$ cat src/rtl/sensor_stream_scheduler_pkg.sv
// sensor_stream_scheduler_pkg: shared state encoding, header tag and per-stream payload sizes.
package sensor_stream_scheduler_pkg;
    localparam int        NUM_STREAMS = 8;
    localparam logic [3:0] HDR_TAG    = 4'hA;
    typedef enum logic [2:0] {
        S_IDLE,
        S_HDR,
        S_PAY,
        S_CSUM,
        S_DONE
    } state_t;
    // Stream 0 carries a 32-bit sample, all others 16-bit.
    function automatic logic [2:0] payload_bytes(input logic [2:0] id);
        return (id == 3'd0) ? 3'd4 : 3'd2;
    endfunction
    function automatic logic [7:0] hdr_byte(input logic [2:0] id);
        return {HDR_TAG, 1'b0, id};
    endfunction
endpackage

$ cat src/rtl/sensor_stream_scheduler_rr_arbiter8.sv
// rr_arbiter8: combinational round-robin pick of the first request at or after i_rr_ptr.
module rr_arbiter8
    import sensor_stream_scheduler_pkg::*;
(
    input  logic [7:0] i_req,
    input  logic [2:0] i_rr_ptr,
    output logic       o_grant_valid,
    output logic [2:0] o_grant_id
);
    logic [2:0] w_idx;
    // Scan from the farthest offset back to rr_ptr so the nearest request wins.
    always_comb begin
        o_grant_valid = 1'b0;
        o_grant_id    = i_rr_ptr;
        w_idx         = i_rr_ptr;
        for (int k = NUM_STREAMS - 1; k >= 0; k--) begin
            w_idx = i_rr_ptr + 3'(k);
            if (i_req[w_idx]) begin
                o_grant_valid = 1'b1;
                o_grant_id    = w_idx;
            end
        end
    end
endmodule

$ cat src/rtl/sensor_stream_scheduler.sv
// sensor_stream_scheduler: round-robin framing of 8 sensor streams onto one byte-wide TX path.
// Define SENSOR_SCHED_CHECKSUM_EN to append an XOR checksum byte after the payload.
module sensor_stream_scheduler
    import sensor_stream_scheduler_pkg::*;
(
    input  logic        clock,
    input  logic        reset,
    input  logic [31:0] sensor_stream0,
    input  logic [15:0] sensor_stream1,
    input  logic [15:0] sensor_stream2,
    input  logic [15:0] sensor_stream3,
    input  logic [15:0] sensor_stream4,
    input  logic [15:0] sensor_stream5,
    input  logic [15:0] sensor_stream6,
    input  logic [15:0] sensor_stream7,
    input  logic [7:0]  sensor_stream_ready,
    input  logic [7:0]  stream_enable,
    output logic [7:0]  sensor_stream_ack,
    output logic [7:0]  out_data,
    output logic        out_valid,
    input  logic        out_ready,
    output logic        busy
);
    state_t      r_state, w_state_nx;
    logic [2:0]  r_rr_ptr, w_rr_nx;
    logic [2:0]  r_id, w_id_nx;
    logic [31:0] r_shift, w_shift_nx;
    logic [2:0]  r_left, w_left_nx;
    logic [7:0]  r_out_data, w_data_nx;
    logic        r_out_valid, w_valid_nx;
    logic [7:0]  r_ack, w_ack_nx;
    logic        w_gnt_valid;
    logic [2:0]  w_gnt_id;
    logic [31:0] w_sample;
    logic        w_hs;
`ifdef SENSOR_SCHED_CHECKSUM_EN
    logic [7:0]  r_csum, w_csum_nx;
`endif

    rr_arbiter8 u_arb (
        .i_req         (sensor_stream_ready & stream_enable),
        .i_rr_ptr      (r_rr_ptr),
        .o_grant_valid (w_gnt_valid),
        .o_grant_id    (w_gnt_id)
    );

    assign w_hs              = r_out_valid && out_ready;
    assign sensor_stream_ack = r_ack;
    assign out_data          = r_out_data;
    assign out_valid         = r_out_valid;
    assign busy              = (r_state != S_IDLE);

    // Select the granted sample; 16-bit streams are left-justified so payload always leaves from [31:24].
    always_comb begin
        w_sample = 32'h0;
        case (w_gnt_id)
            3'd0: w_sample = sensor_stream0;
            3'd1: w_sample = {sensor_stream1, 16'h0};
            3'd2: w_sample = {sensor_stream2, 16'h0};
            3'd3: w_sample = {sensor_stream3, 16'h0};
            3'd4: w_sample = {sensor_stream4, 16'h0};
            3'd5: w_sample = {sensor_stream5, 16'h0};
            3'd6: w_sample = {sensor_stream6, 16'h0};
            default: w_sample = {sensor_stream7, 16'h0};
        endcase
    end

    // Next-state and registered-output logic; output byte is loaded on state entry or on each handshake.
    always_comb begin
        w_state_nx = r_state;
        w_rr_nx    = r_rr_ptr;
        w_id_nx    = r_id;
        w_shift_nx = r_shift;
        w_left_nx  = r_left;
        w_data_nx  = r_out_data;
        w_valid_nx = r_out_valid;
        w_ack_nx   = 8'h00;
`ifdef SENSOR_SCHED_CHECKSUM_EN
        w_csum_nx  = r_csum;
`endif
        case (r_state)
            S_IDLE: begin
                if (w_gnt_valid) begin
                    w_ack_nx   = 8'h01 << w_gnt_id;
                    w_id_nx    = w_gnt_id;
                    w_shift_nx = w_sample;
                    w_state_nx = S_HDR;
                end
            end
            S_HDR: begin
                if (!r_out_valid) begin
                    w_valid_nx = 1'b1;
                    w_data_nx  = hdr_byte(r_id);
                end else if (out_ready) begin
                    w_data_nx  = r_shift[31:24];
                    w_left_nx  = payload_bytes(r_id);
                    w_state_nx = S_PAY;
`ifdef SENSOR_SCHED_CHECKSUM_EN
                    w_csum_nx  = r_out_data;
`endif
                end
            end
            S_PAY: begin
                if (w_hs) begin
                    w_shift_nx = {r_shift[23:0], 8'h00};
                    w_left_nx  = r_left - 3'd1;
`ifdef SENSOR_SCHED_CHECKSUM_EN
                    w_csum_nx  = r_csum ^ r_out_data;
`endif
                    if (r_left == 3'd1) begin
`ifdef SENSOR_SCHED_CHECKSUM_EN
                        w_data_nx  = r_csum ^ r_out_data;
                        w_state_nx = S_CSUM;
`else
                        w_valid_nx = 1'b0;
                        w_state_nx = S_DONE;
`endif
                    end else begin
                        w_data_nx = r_shift[23:16];
                    end
                end
            end
`ifdef SENSOR_SCHED_CHECKSUM_EN
            S_CSUM: begin
                if (w_hs) begin
                    w_valid_nx = 1'b0;
                    w_state_nx = S_DONE;
                end
            end
`endif
            S_DONE: begin
                w_rr_nx    = r_id + 3'd1;
                w_state_nx = S_IDLE;
            end
            default: begin
                w_valid_nx = 1'b0;
                w_state_nx = S_IDLE;
            end
        endcase
    end

    // State and output registers; reset abandons any packet in flight.
    always_ff @(posedge clock) begin
        if (!reset) begin
            r_state     <= S_IDLE;
            r_rr_ptr    <= 3'd0;
            r_id        <= 3'd0;
            r_shift     <= 32'h0;
            r_left      <= 3'd0;
            r_out_data  <= 8'h00;
            r_out_valid <= 1'b0;
            r_ack       <= 8'h00;
        end else begin
            r_state     <= w_state_nx;
            r_rr_ptr    <= w_rr_nx;
            r_id        <= w_id_nx;
            r_shift     <= w_shift_nx;
            r_left      <= w_left_nx;
            r_out_data  <= w_data_nx;
            r_out_valid <= w_valid_nx;
            r_ack       <= w_ack_nx;
        end
    end

`ifdef SENSOR_SCHED_CHECKSUM_EN
    // Running XOR of header and payload bytes already sent.
    always_ff @(posedge clock) begin
        if (!reset) r_csum <= 8'h00;
        else        r_csum <= w_csum_nx;
    end
`endif
endmodule
$ cat config.mk
export PLATFORM = asap7
export DESIGN_NAME = sensor_stream_scheduler
export DESIGN_NICKNAME = d
export VERILOG_FILES = /design/src/rtl/sensor_stream_scheduler_pkg.sv /design/src/rtl/sensor_stream_scheduler_rr_arbiter8.sv /design/src/rtl/sensor_stream_scheduler.sv
export SDC_FILE = /design/constraint.sdc
export NUM_CORES = 1
export LEC_CHECK = 0
export BUFFER_PORTS_ARGS = -buffer_cell BUFx4_ASAP7_75t_R
export CORE_MARGIN = 1
export CORE_UTILIZATION = 45
export CORNER = BC
export DETAILED_ROUTE_END_ITERATION = 7
export GPL_TIMING_DRIVEN = 0
export PLACE_DENSITY = 0.68
export SLEW_MARGIN = 10
export SYNTH_ARGS = -nofsm -noshare
export SYNTH_HDL_FRONTEND = slang
export SYNTH_SLANG_ARGS = --single-unit
$ cat constraint.sdc
# times in ps, capacitances in fF
create_clock -name clock -period 400 [get_ports clock]
set_input_delay 60 -clock clock [delete_from_list [all_inputs] [get_ports clock]]
set_output_delay 60 -clock clock [all_outputs]
set_load 2 [all_outputs]
==> summary.txt, run 1 <==
GRT
  • M3 Use GR: 0.249
  • Grt M4 use: 0.0623
  • Largest net degree at the start of global routing: 12
  • Number of global-route vias before repair: 7388
  • Global route total overflow: 0
  • M2 usage: 0.294
  • First-pass GRT wire length: 3.84 mm
  • GRT Util Overall: 0.133
  • Top Usage Layer GRT: M2

CTS
  • Post-CTS Repair Setup Buffers: 0
  • H-tree levels: 3
  • CTS Root Cell: BUFx4
  • CTS tree: done
  • CTS Sinks: 61
  • Clock tree buffer depth: 2
  • Num CTS Buffers: 9
  • CTS Hold Bufs: 0
  • Worst-path clk slew: 17 ps
  • Post-cts resize count: 0
  • Clock latency on the worst-skew pair: 46 ps

Power and ir drop
  • Leakage Power: 68.3 nW
  • Peak supply drop: 4.34 mV
  • Power per cell area: 14200 nW/um^2

Drt
  • Routed vias: 7849
  • Residual DRC: 0
  • Vias per std cell: 8.19
  • Router iterations before antenna repair: 4
  • Initial DRC count: 273
  • Final wirelength: 2.58 mm
  • Final ANT Viol Nets: 0
  • WL/cell: 2.70 um

Min path
  • Min-Delay Path Class: input pin to flip-flop

Setup path
  • Worst Path Max Fanout: 10
  • Worst Path Required: 444 ps
  • Nature of the critical path startpoint: flip-flop
  • WS Path Type: flip-flop to flip-flop
  • Slowest-stage cell, CP: DFFHQNx1
  • Crit. End Element: flip-flop
  • Critical Path AT: 421 ps
  • Crit-path max cell delay: 55 ps
  • CP cell instances: BUFx4f > INVx3 > BUFx4f > AND2x2 > AO22x1 > AND4x1 > AOI211x1 > AO21x2 > BUFx6f > AND3x1 > AO32x1 > OR5x1 > AO32x1

Synthesis
  • Netlist Area Pre-Place: 78.6 um^2
  • Synthesized flop and latch total: 61
  • Synth cell count leaders: AND3x1, INVx1, DFFHQNx1
  • Mean Syn Cell Area: 0.118 um^2
  • Synth Flop Type: DFFHQNx1
  • Area share of the largest cell type after synthesis: 0.226
  • Cell variety after synth: 46
  • Cell taking the most area after synthesis: DFFHQNx1
  • Yosys warns: 1
  • Cells after Synth: 666
  • Synth async-reset ratio: 0
  • Net Count, Synth: 829
  • Register area share after synthesis: 0.226
  • Ranking of synthesized cells by area: DFFHQNx1, AND3x1, OA211x2
  • Top-count cell post-synth: AND3x1

Cells and area
  • Layout area overhead: 29.7%
  • Total of fill cells in the finished design: 1013
  • FF+latch area: 17.8 um^2
  • Final core occ: 0.597
  • Fin nets: 1020
  • Layout cell share with drive strength beyond 1: 0.472
  • Final std cells w/o fill: 958
  • Multi-input logic area: 52.9 um^2
  • Antenna Cells: 0

Floorplanning
  • I/O pins: 181
  • Site Rows: 48
  • Initial Utilization: 0.460
  • Die ar.: 231 um^2
  • Die H: 15.2 um
  • Core Area: 171 um^2
  • Die width: 15.2 um

Timing
  • Setup_tns: 0 ps
  • RSZ-0062 raised after global routing: no
  • Final setup fails: 0
  • Max-slew violation count: 0
  • Crit share post-route: 0.942
  • Max_slew headroom: 0.808
  • Worst Tran Pin Value: 61.3 ps
  • Final min period: 377 ps
  • Fin. Hold Viols: 0
  • Fmax: 2.66 GHz
  • Clk_skew: 2.97 ps

Job
  • Maxcap violations: 0

Placement
  • Placed Cells incl. Taps: 942
  • GPL Wtd Cong: 0.618
  • I/O Buffers: 180
  • Post-DP HPWL: 2.09 mm

Status
  • Run status: completed
-- path summary, 6_finish.rpt --
path / end / cells past startpoint / slack, ps / from
hold / removal: r_shift[2] / 2 / 32 / sensor_stream0[2]
setup / recovery: r_shift[21] / 13 / 23 / r_rr_ptr[1]
hold reg to reg: r_shift[0] / 2 / 44 / r_shift[0]
setup reg to reg: r_shift[21] / 13 / 23 / r_rr_ptr[1]
-- worst max-delay path: cells and delay by family, from the launching register on --
family                 cells  cell delay, ps
buffers and inverters      4              81
AND/OR/NAND/NOR            4             108
AO/OA/AOI/OAI              5             121
flip-flops                 1              55
-- logic make-up after synthesis --
logic type,Yosys count,synth area share
and+or+nand+nor,228,0.275
xor gates and xnor gates,7,0.0143
AOI/OAI and AO/OA,248,0.384
buffers and inverters,122,0.101
DFF,61,0.226
-- state kept, by name (all words and copies together), names as in the netlist --
signal and flops:
r_id 3, r_rr_ptr 3, sensor_stream_ack 8, r_state 3
r_shift 32, r_left 3, out_data 8, out_valid 1
-- layout by cell type (no fill, tap or decap), types with 3 or more instances in the layout --
master    count
BUFx4       189
NOR2x1        7
AND5x1       13
AND3x1       82
AO221x1      28
OA21x2       47
NAND3x1       8
AO22x1       18
AOI22x1       4
AOI21x1      12
AO31x2        3
INVx3         3
NAND2x1      30
OA211x2      43
AO21x1       29
BUFx4f        5
BUFx2        37
AND2x2       32
OR2x2         4
AO32x1       26
OR3x1        19
AO211x2       3
BUFx3        10
OR5x1         4
DFFHQNx1     61
AND4x1       15
OAI21x1      18
INVx1        63
BUFx6f        5
OR4x1        10
XNOR2x2       5
AOI211x1      5
-- layer usage --
layer | up-vias | routed length [um] | part of all wire
M1 | 2923 | - | -
M2 | 4124 | 889 | 0.34
M3 | 678 | 1150 | 0.45
M4 | 124 | 390 | 0.15
M5 | 0 | 153 | 0.059
M6 | 0 | 0 | 0
M7 | - | 0 | 0
-- layout make-up --
class,instances,area share
multi-input combinational,483,0.519
timing repair buffer,180,0.180
sequential,61,0.175
tap,96,0.0275
buffer,57,0.0494
clock buffer,13,0.0190
clock inverter,3,0.00243
inverter,65,0.0283
-- power breakdown --
part           switching (W)  total, W  internal (W)
logic               0.000416  0.000834      0.000418
registers          0.0000391  0.000387      0.000348
clock network      0.0000930  0.000224      0.000131
total               0.000548   0.00144      0.000897
-- through the flow --
stage	setup slack [ps]	area, um^2	total power [W]	hold slack [ps]
finish	23.4	102	0.00144	31.8
global route	15.5	102	0.00148	29.4
CTS	28.8	102	0.00144	30.8
detailed placement	22.5	99.7	0.00122	43.4
global placement	24.6	99.7	0.00122	43.1
floorplan	57.0	78.6	0.00103	42.4
Note: power is estimated with default switching activity, not from simulation.
==> run 2: changes to the inputs <==
--- a/config.mk
+++ b/config.mk
@@ -5,13 +5,14 @@
 export SDC_FILE = /design/constraint.sdc
 export NUM_CORES = 1
 export LEC_CHECK = 0
-export BUFFER_PORTS_ARGS = -buffer_cell BUFx4_ASAP7_75t_R
 export CORE_MARGIN = 1
 export CORE_UTILIZATION = 45
 export CORNER = BC
 export DETAILED_ROUTE_END_ITERATION = 7
+export DONT_BUFFER_PORTS = 1
 export GPL_TIMING_DRIVEN = 0
-export PLACE_DENSITY = 0.68
+export PLACE_DENSITY = 0.58
+export SETUP_SLACK_MARGIN = 10.0
 export SLEW_MARGIN = 10
 export SYNTH_ARGS = -nofsm -noshare
 export SYNTH_HDL_FRONTEND = slang
==> run 2 against run 1 <==
- critical path depth did not move
- global-route usage fell by 0.93 points
- core utilization fell by 11 points
- routed wire length fell by 5.5%
- setup slack got worse by 3.8 ps
- count of clock-buffer cells in the layout rose by 2
- clock skew rose by 0.28 ps
- cell count fell by 19%
- flip-flop and latch count did not move
- largest cell class unchanged
- largest power group unchanged
==> summary.txt, run 2 (same netlist as run 1, synthesis figures left out) <==
Timing
  • Max-slew violation count: 0 (unchanged)
  • Fmax: 2.63 GHz (-1.0%)
  • Crit share post-route: 0.951 (+0.00960)
  • RSZ-0062 raised after global routing: no
  • Clk_skew: 3.24 ps (+0.276 ps)
  • Max_slew headroom: 0.806 (-0.00256)
  • Final min period: 380 ps (+3.84 ps)
  • Final setup fails: 0 (unchanged)
  • Setup_tns: 0 ps (unchanged)
  • Fin. Hold Viols: 0 (unchanged)
  • Worst Tran Pin Value: 62.2 ps (+0.819 ps)

Drt
  • Vias per std cell: 9.12 (+11%)
  • Sum of routed wire segments on M2: 824 um (-7.3%)
  • Routed vias: 7090 (-9.7%)
  • M4 Wirelength: 355 um (-9.0%)
  • M3 WL: 1.04 mm (-9.9%)
  • Final wirelength: 2.44 mm (-5.5%)
  • WL/cell: 3.14 um (+17%)
  • Initial DRC count: 266 (-2.6%)
  • Final ANT Viol Nets: 0 (unchanged)
  • Residual DRC: 0 (unchanged)
  • Router iterations before antenna repair: 4 (unchanged)

GRT
  • Largest net degree at the start of global routing: 11 (-1)
  • GRT Util Overall: 0.123 (-0.00931)
  • Number of global-route vias before repair: 6408 (-13%)
  • First-pass GRT wire length: 3.54 mm (-7.8%)
  • Global route total overflow: 0 (unchanged)

CTS
  • CTS Hold Bufs: 0 (unchanged)
  • CTS tree: done
  • Post-cts resize count: 0 (unchanged)
  • CTS Root Cell: BUFx4
  • Worst-path clk slew: 16 ps (-2 ps)
  • Post-CTS Repair Setup Buffers: 0 (unchanged)
  • H-tree levels: 3 (unchanged)
  • Num CTS Buffers: 9 (unchanged)
  • Clock latency on the worst-skew pair: 46 ps (about the same)
  • CTS Sinks: 61 (unchanged)
  • Clock tree buffer depth: 2 (unchanged)

Min path
  • Min-Delay Path Class: input pin to flip-flop
  • Hold path start: sensor_stream0[7]
  • Hold Crit Depth: 1 (-1)
  • WHS Endpoint: r_shift[7]

Cells and area
  • Most common cell after layout, fill and taps aside: AND3x1
  • Layout cell share with drive strength beyond 1: 0.333 (-0.139)
  • Commonest cells after routing, fill and taps aside: AND3x1, INVx1, DFFHQNx1, OA21x2, OA211x2
  • Antenna Cells: 0 (unchanged)
  • Biggest register: r_shift
  • Largest register FFs: 32 (unchanged)
  • Fin nets: 840 (-18%)
  • Final core occ: 0.486 (-0.111)
  • Final std cells w/o fill: 777 (-19%)
  • Total of fill cells in the finished design: 931 (-8.1%)
  • Layout area overhead: 5.68%

Placement
  • GPL Wtd Cong: 0.587 (-5.0%)
  • I/O Buffers: 0 (-100%)
  • Post-DP HPWL: 1.92 mm (-7.9%)
  • Placed Cells incl. Taps: 762 (-19%)

Setup path
  • Crit. End Element: flip-flop
  • Nature of the critical path startpoint: flip-flop
  • R2r worst-path depth: 13 (unchanged)
  • RR Startpoint: r_rr_ptr[1]
  • WS Path Type: flip-flop to flip-flop
  • Worst Path Required: 437 ps (-8 ps)
  • Reg2Reg Capture Point: r_shift[28]
  • Critical Path AT: 417 ps (-4 ps)
  • Worst Path Max Fanout: 10 (unchanged)
  • Reg2Reg Setup Slack: 20 ps (-4 ps)

Floorplanning
  • Initial Utilization: 0.460 (unchanged)
  • Core Area: 171 um^2 (unchanged)
  • Site Rows: 48 (unchanged)
  • Die width: 15.2 um (unchanged)
  • I/O pins: 181 (unchanged)
  • Die ar.: 231 um^2 (unchanged)
  • Die H: 15.2 um (unchanged)

Power and ir drop
  • Leakage Power: 53.8 nW (-21%)
  • Peak supply drop: 3.21 mV (-26%)
  • Power per cell area: 15800 nW/um^2 (+11%)

Status
  • Run status: completed

Job
  • Maxcap violations: 0 (unchanged)
-- run 2: cell type report --
type,count,area [um^2],area share
Clock buffer,15,1.65,0.0198
Multi-Input combinational cell,483,52.9,0.637
Inverter,65,2.89,0.0348
Tap cell,96,2.80,0.0337
Sequential cell,61,17.8,0.214
Buffer,57,5.03,0.0606
-- run 2: report_power, final --
part	internal [W]	switching, W	total, W	leakage (nW)
combinational	0.000343	0.000400	0.000743	42.6
sequential	0.000349	0.0000398	0.000388	9.98
clock	0.0000945	0.0000826	0.000177	1.26
total	0.000786	0.000522	0.00131	53.8
-- run 2: how the worst max path moves through the flow --
| stage | slack, ps | endpoint | start |
|---|---|---|---|
| after floorplan | 57 | r_shift[28] | r_rr_ptr[1] |
| after global placement | 21 | r_shift[28] | r_rr_ptr[1] |
| after detailed placement | 23 | r_shift[28] | r_rr_ptr[1] |
| after CTS | 24 | r_shift[28] | r_rr_ptr[1] |
| after global routing | 12 | r_shift[28] | r_rr_ptr[1] |
| final | 20 | r_shift[28] | r_rr_ptr[1] |
-- run 2: worst max-delay path, cell delays in order (launching register included) --
cell	delay [ps]
DFFHQNx2	53
BUFx4f	25
INVx3	14
BUFx4f	22
OA31x2	24
AO31x2	17
AND4x1	22
AO221x1	26
NAND2x1	24
BUFx2	32
OR5x1	34
OA211x2	29
NAND3x1	14
AO221x1	24
-- run 2: routing by layer --
| metal | share of wire | vias to the layer above | GRT usage |
|---|---|---|---|
| M7 | 0 | - | 0 |
| M6 | 0 | 0 | 0 |
| M5 | 0.092 | 2 | 0.0586 |
| M4 | 0.15 | 162 | 0.0587 |
| M3 | 0.42 | 665 | 0.225 |
| M2 | 0.34 | 3699 | 0.266 |
| M1 | - | 2562 | - |
-- run 2: stage by stage --
| stage | worst slack, ps | total power (W) | hold WS [ps] | area [um^2] |
|---|---|---|---|---|
| floorplan | 57.0 | 0.00103 | 42.4 | 78.6 |
| detailed placement | 23.3 | 0.00113 | 43.6 | 81.4 |
| finish | 19.5 | 0.00131 | 16.4 | 83.0 |
| global route | 11.9 | 0.00135 | 14.1 | 83.0 |
| CTS | 24.1 | 0.00130 | 15.9 | 83.0 |
| global placement | 21.1 | 0.00113 | 43.2 | 81.4 |
==> run 3: changes to the inputs <==
--- a/config.mk
+++ b/config.mk
@@ -16,4 +16,6 @@
 export SLEW_MARGIN = 10
 export SYNTH_ARGS = -nofsm -noshare
 export SYNTH_HDL_FRONTEND = slang
+export SYNTH_HIERARCHICAL = 1
+export SYNTH_MINIMUM_KEEP_SIZE = 0
 export SYNTH_SLANG_ARGS = --single-unit
==> run 3 against run 2 <==
- non-clock buffer count fell by 4
- fmax rose by 0.50%
- die area fell by 4.0%
- via count fell by 8.0%
- first-iteration DRC count fell by 24%
- sequential power fell by 27%
- global-route usage fell by 0.67 points
==> summary.txt, run 3 <==
Status
  • Run status: completed

Synthesis
  • Area share of the largest cell type after synthesis: 0.237 (+0.0109)
  • Netlist Area Pre-Place: 74.9 um^2 (-4.6%)
  • Top-count cell post-synth: AND2x2
  • Synth cell count leaders: AND2x2, INVx1, DFFHQNx1
  • Synthesized flop and latch total: 61 (unchanged)
  • Yosys warns: 33 (+32)
  • Cells after Synth: 659 (-1.1%)
  • Synth async-reset ratio: 0 (unchanged)
  • Mean Syn Cell Area: 0.114 um^2 (-3.6%)
  • Register area share after synthesis: 0.237 (+0.0109)
  • Ranking of synthesized cells by area: DFFHQNx1, AND2x2, OA211x2
  • Net Count, Synth: 822 (-0.84%)
  • Cell taking the most area after synthesis: DFFHQNx1
  • Synth Flop Type: DFFHQNx1
  • Cell variety after synth: 42 (-8.7%)

Setup path
  • Crit. End Element: flip-flop
  • Worst Path Required: 439 ps (+2 ps)
  • WS Path Type: flip-flop to flip-flop
  • Critical Path AT: 417 ps (about the same)
  • Worst Path Max Fanout: 10 (unchanged)
  • Nature of the critical path startpoint: flip-flop

CTS
  • Clock latency on the worst-skew pair: 46 ps (about the same)
  • Post-CTS Repair Setup Buffers: 0 (unchanged)
  • Num CTS Buffers: 9 (unchanged)
  • CTS tree: done
  • CTS Sinks: 61 (unchanged)
  • H-tree levels: 3 (unchanged)
  • Clock tree buffer depth: 2 (unchanged)
  • CTS Root Cell: BUFx4
  • Worst-path clk slew: 17 ps (about the same)

Placement
  • Post-DP HPWL: 1.75 mm (-8.9%)
  • I/O Buffers: 0 (unchanged)
  • Placed Cells incl. Taps: 753 (-1.2%)
  • GPL Wtd Cong: 0.602 (+2.6%)

Timing
  • Setup_tns: 0 ps (unchanged)
  • RSZ-0062 raised after global routing: no
  • Crit share post-route: 0.946 (-0.00472)
  • Final setup fails: 0 (unchanged)
  • Final min period: 379 ps (-1.89 ps)
  • Max-slew violation count: 0 (unchanged)
  • Fmax: 2.64 GHz (+0.50%)
  • Max_slew headroom: 0.844 (+0.0384)
  • Fin. Hold Viols: 0 (unchanged)
  • Clk_skew: 3.29 ps (+0.0514 ps)
  • Worst Tran Pin Value: 49.9 ps (-12.3 ps)

Floorplanning
  • Die width: 14.9 um (-2.0%)
  • Die ar.: 222 um^2 (-4.0%)
  • I/O pins: 181 (unchanged)
  • Initial Utilization: 0.460 (-0.000539)
  • Die H: 14.9 um (-2.0%)
  • Core Area: 163 um^2 (-4.5%)
  • Site Rows: 47 (-2.1%)

Cells and area
  • Biggest register: r_shift
  • Fin nets: 833 (-0.83%)
  • Commonest cells after routing, fill and taps aside: AND2x2, INVx1, DFFHQNx1, AND3x1, AO21x1
  • Final std cells w/o fill: 769 (-1.0%)
  • Largest register FFs: 32 (unchanged)
  • Layout cell share with drive strength beyond 1: 0.373 (+0.0400)
  • Most common cell after layout, fill and taps aside: AND2x2
  • Layout area overhead: 6.63%
  • Antenna Cells: 0 (unchanged)

Min path
  • Min-Delay Path Class: input pin to flip-flop

GRT
  • Global route total overflow: 0 (unchanged)
  • First-pass GRT wire length: 3.29 mm (-7.2%)
  • Largest net degree at the start of global routing: 11 (unchanged)
  • GRT Util Overall: 0.117 (-0.00667)
  • Number of global-route vias before repair: 6012 (-6.2%)

Drt
  • Router iterations before antenna repair: 4 (unchanged)
  • Routed vias: 6520 (-8.0%)
  • WL/cell: 2.88 um (-8.5%)
  • Vias per std cell: 8.48 (-7.1%)
  • Initial DRC count: 203 (-24%)
  • Final wirelength: 2.21 mm (-9.5%)
  • Residual DRC: 0 (unchanged)
  • Final ANT Viol Nets: 0 (unchanged)

Power and ir drop
  • Peak supply drop: 3.65 mV (+14%)
  • Pwr Total: 0.000784 W (-40%)
  • Leakage Power: 53.3 nW (-0.91%)
  • Power per cell area: 9810 nW/um^2 (-38%)

Job
  • Maxcap violations: 0 (unchanged)
[run 3: cell type report]
| type | count | area, um^2 |
|---|---|---|
| Clock buffer | 15 | 2.08 |
| Fill cell | 909 | 83.2 |
| Multi-Input combinational cell | 473 | 49.2 |
| Buffer | 53 | 4.80 |
| Inverter | 72 | 3.25 |
| Tap cell | 94 | 2.74 |
| Clock inverter | 1 | 0.0729 |
| Sequential cell | 61 | 17.8 |
[run 3: what timing repair did]
| action | 4_1_cts | 5_1_grt |
|---|---|---|
| hold buffers | 0 | 0 |
| setup endpoints to repair | 1 | 15 |
| endpoints found under the hold margin | 0 | 0 |
| resized for setup | 1 | 4 |
[run 3: worst max-delay path, stage by stage (launching register included)]
cell and delay (ps):
DFFHQNx1 35, INVx1 18, INVx1 17, BUFx2 27, AND2x2 26, AO22x1 26
AO211x2 18, AO21x1 18, AND4x1 15, OR4x2 37, INVx2 14, AND2x2 22
BUFx2 25, AO22x1 23, AO221x1 22, OA211x2 21
[run 3: routing by layer]
| layer | up-vias | track usage | routed length [um] |
|---|---|---|---|
| M1 | 2421 | - | - |
| M2 | 3369 | 0.250 | 775 |
| M3 | 599 | 0.226 | 1020 |
| M4 | 131 | 0.0516 | 286 |
| M5 | 0 | 0.0424 | 127 |
| M6 | 0 | 0 | 0 |
| M7 | - | 0 | 0 |
[run 3: power by group]
part / internal, W / switching [W] / total, W
Clock: 0.000134 / 0.0000868 / 0.000220
Sequential: 0.000267 / 0.0000161 / 0.000283
Combinational: 0.000139 / 0.000141 / 0.000280
Total: 0.000540 / 0.000244 / 0.000784
[run 3: worst paths after layout]
kind / slack (ps) / startpoint / endpoint / cells after the start
max: 21 / r_rr_ptr[1] / r_shift[18] / 15
min: 24 / sensor_stream0[3] / r_shift[3] / 2
max reg2reg: 21 / r_rr_ptr[1] / r_shift[18] / 15
min reg2reg: 47 / r_shift[17] / r_shift[17] / 2
[run 3: logic make-up after synthesis]
family	Yosys count	share of synthesized area
flip-flops	61	0.237
XOR/XNOR	7	0.0150
buffers and inverters	125	0.107
AND/OR/NAND/NOR	235	0.285
AO/OA/AOI/OAI	231	0.356
[run 3: through the flow]
step           area [um^2]  hold WS (ps)  setup slack (ps)   util
2_1_floorplan         74.9          44.9              43.9      -
3_3_place_gp          77.7          46.3              6.69  0.476
3_5_place_dp          77.7          46.0              5.49  0.476
4_1_cts               79.9          23.7              13.0  0.490
5_1_grt               79.9          22.7              10.4  0.490
6_report              79.9          24.1              21.4  0.490
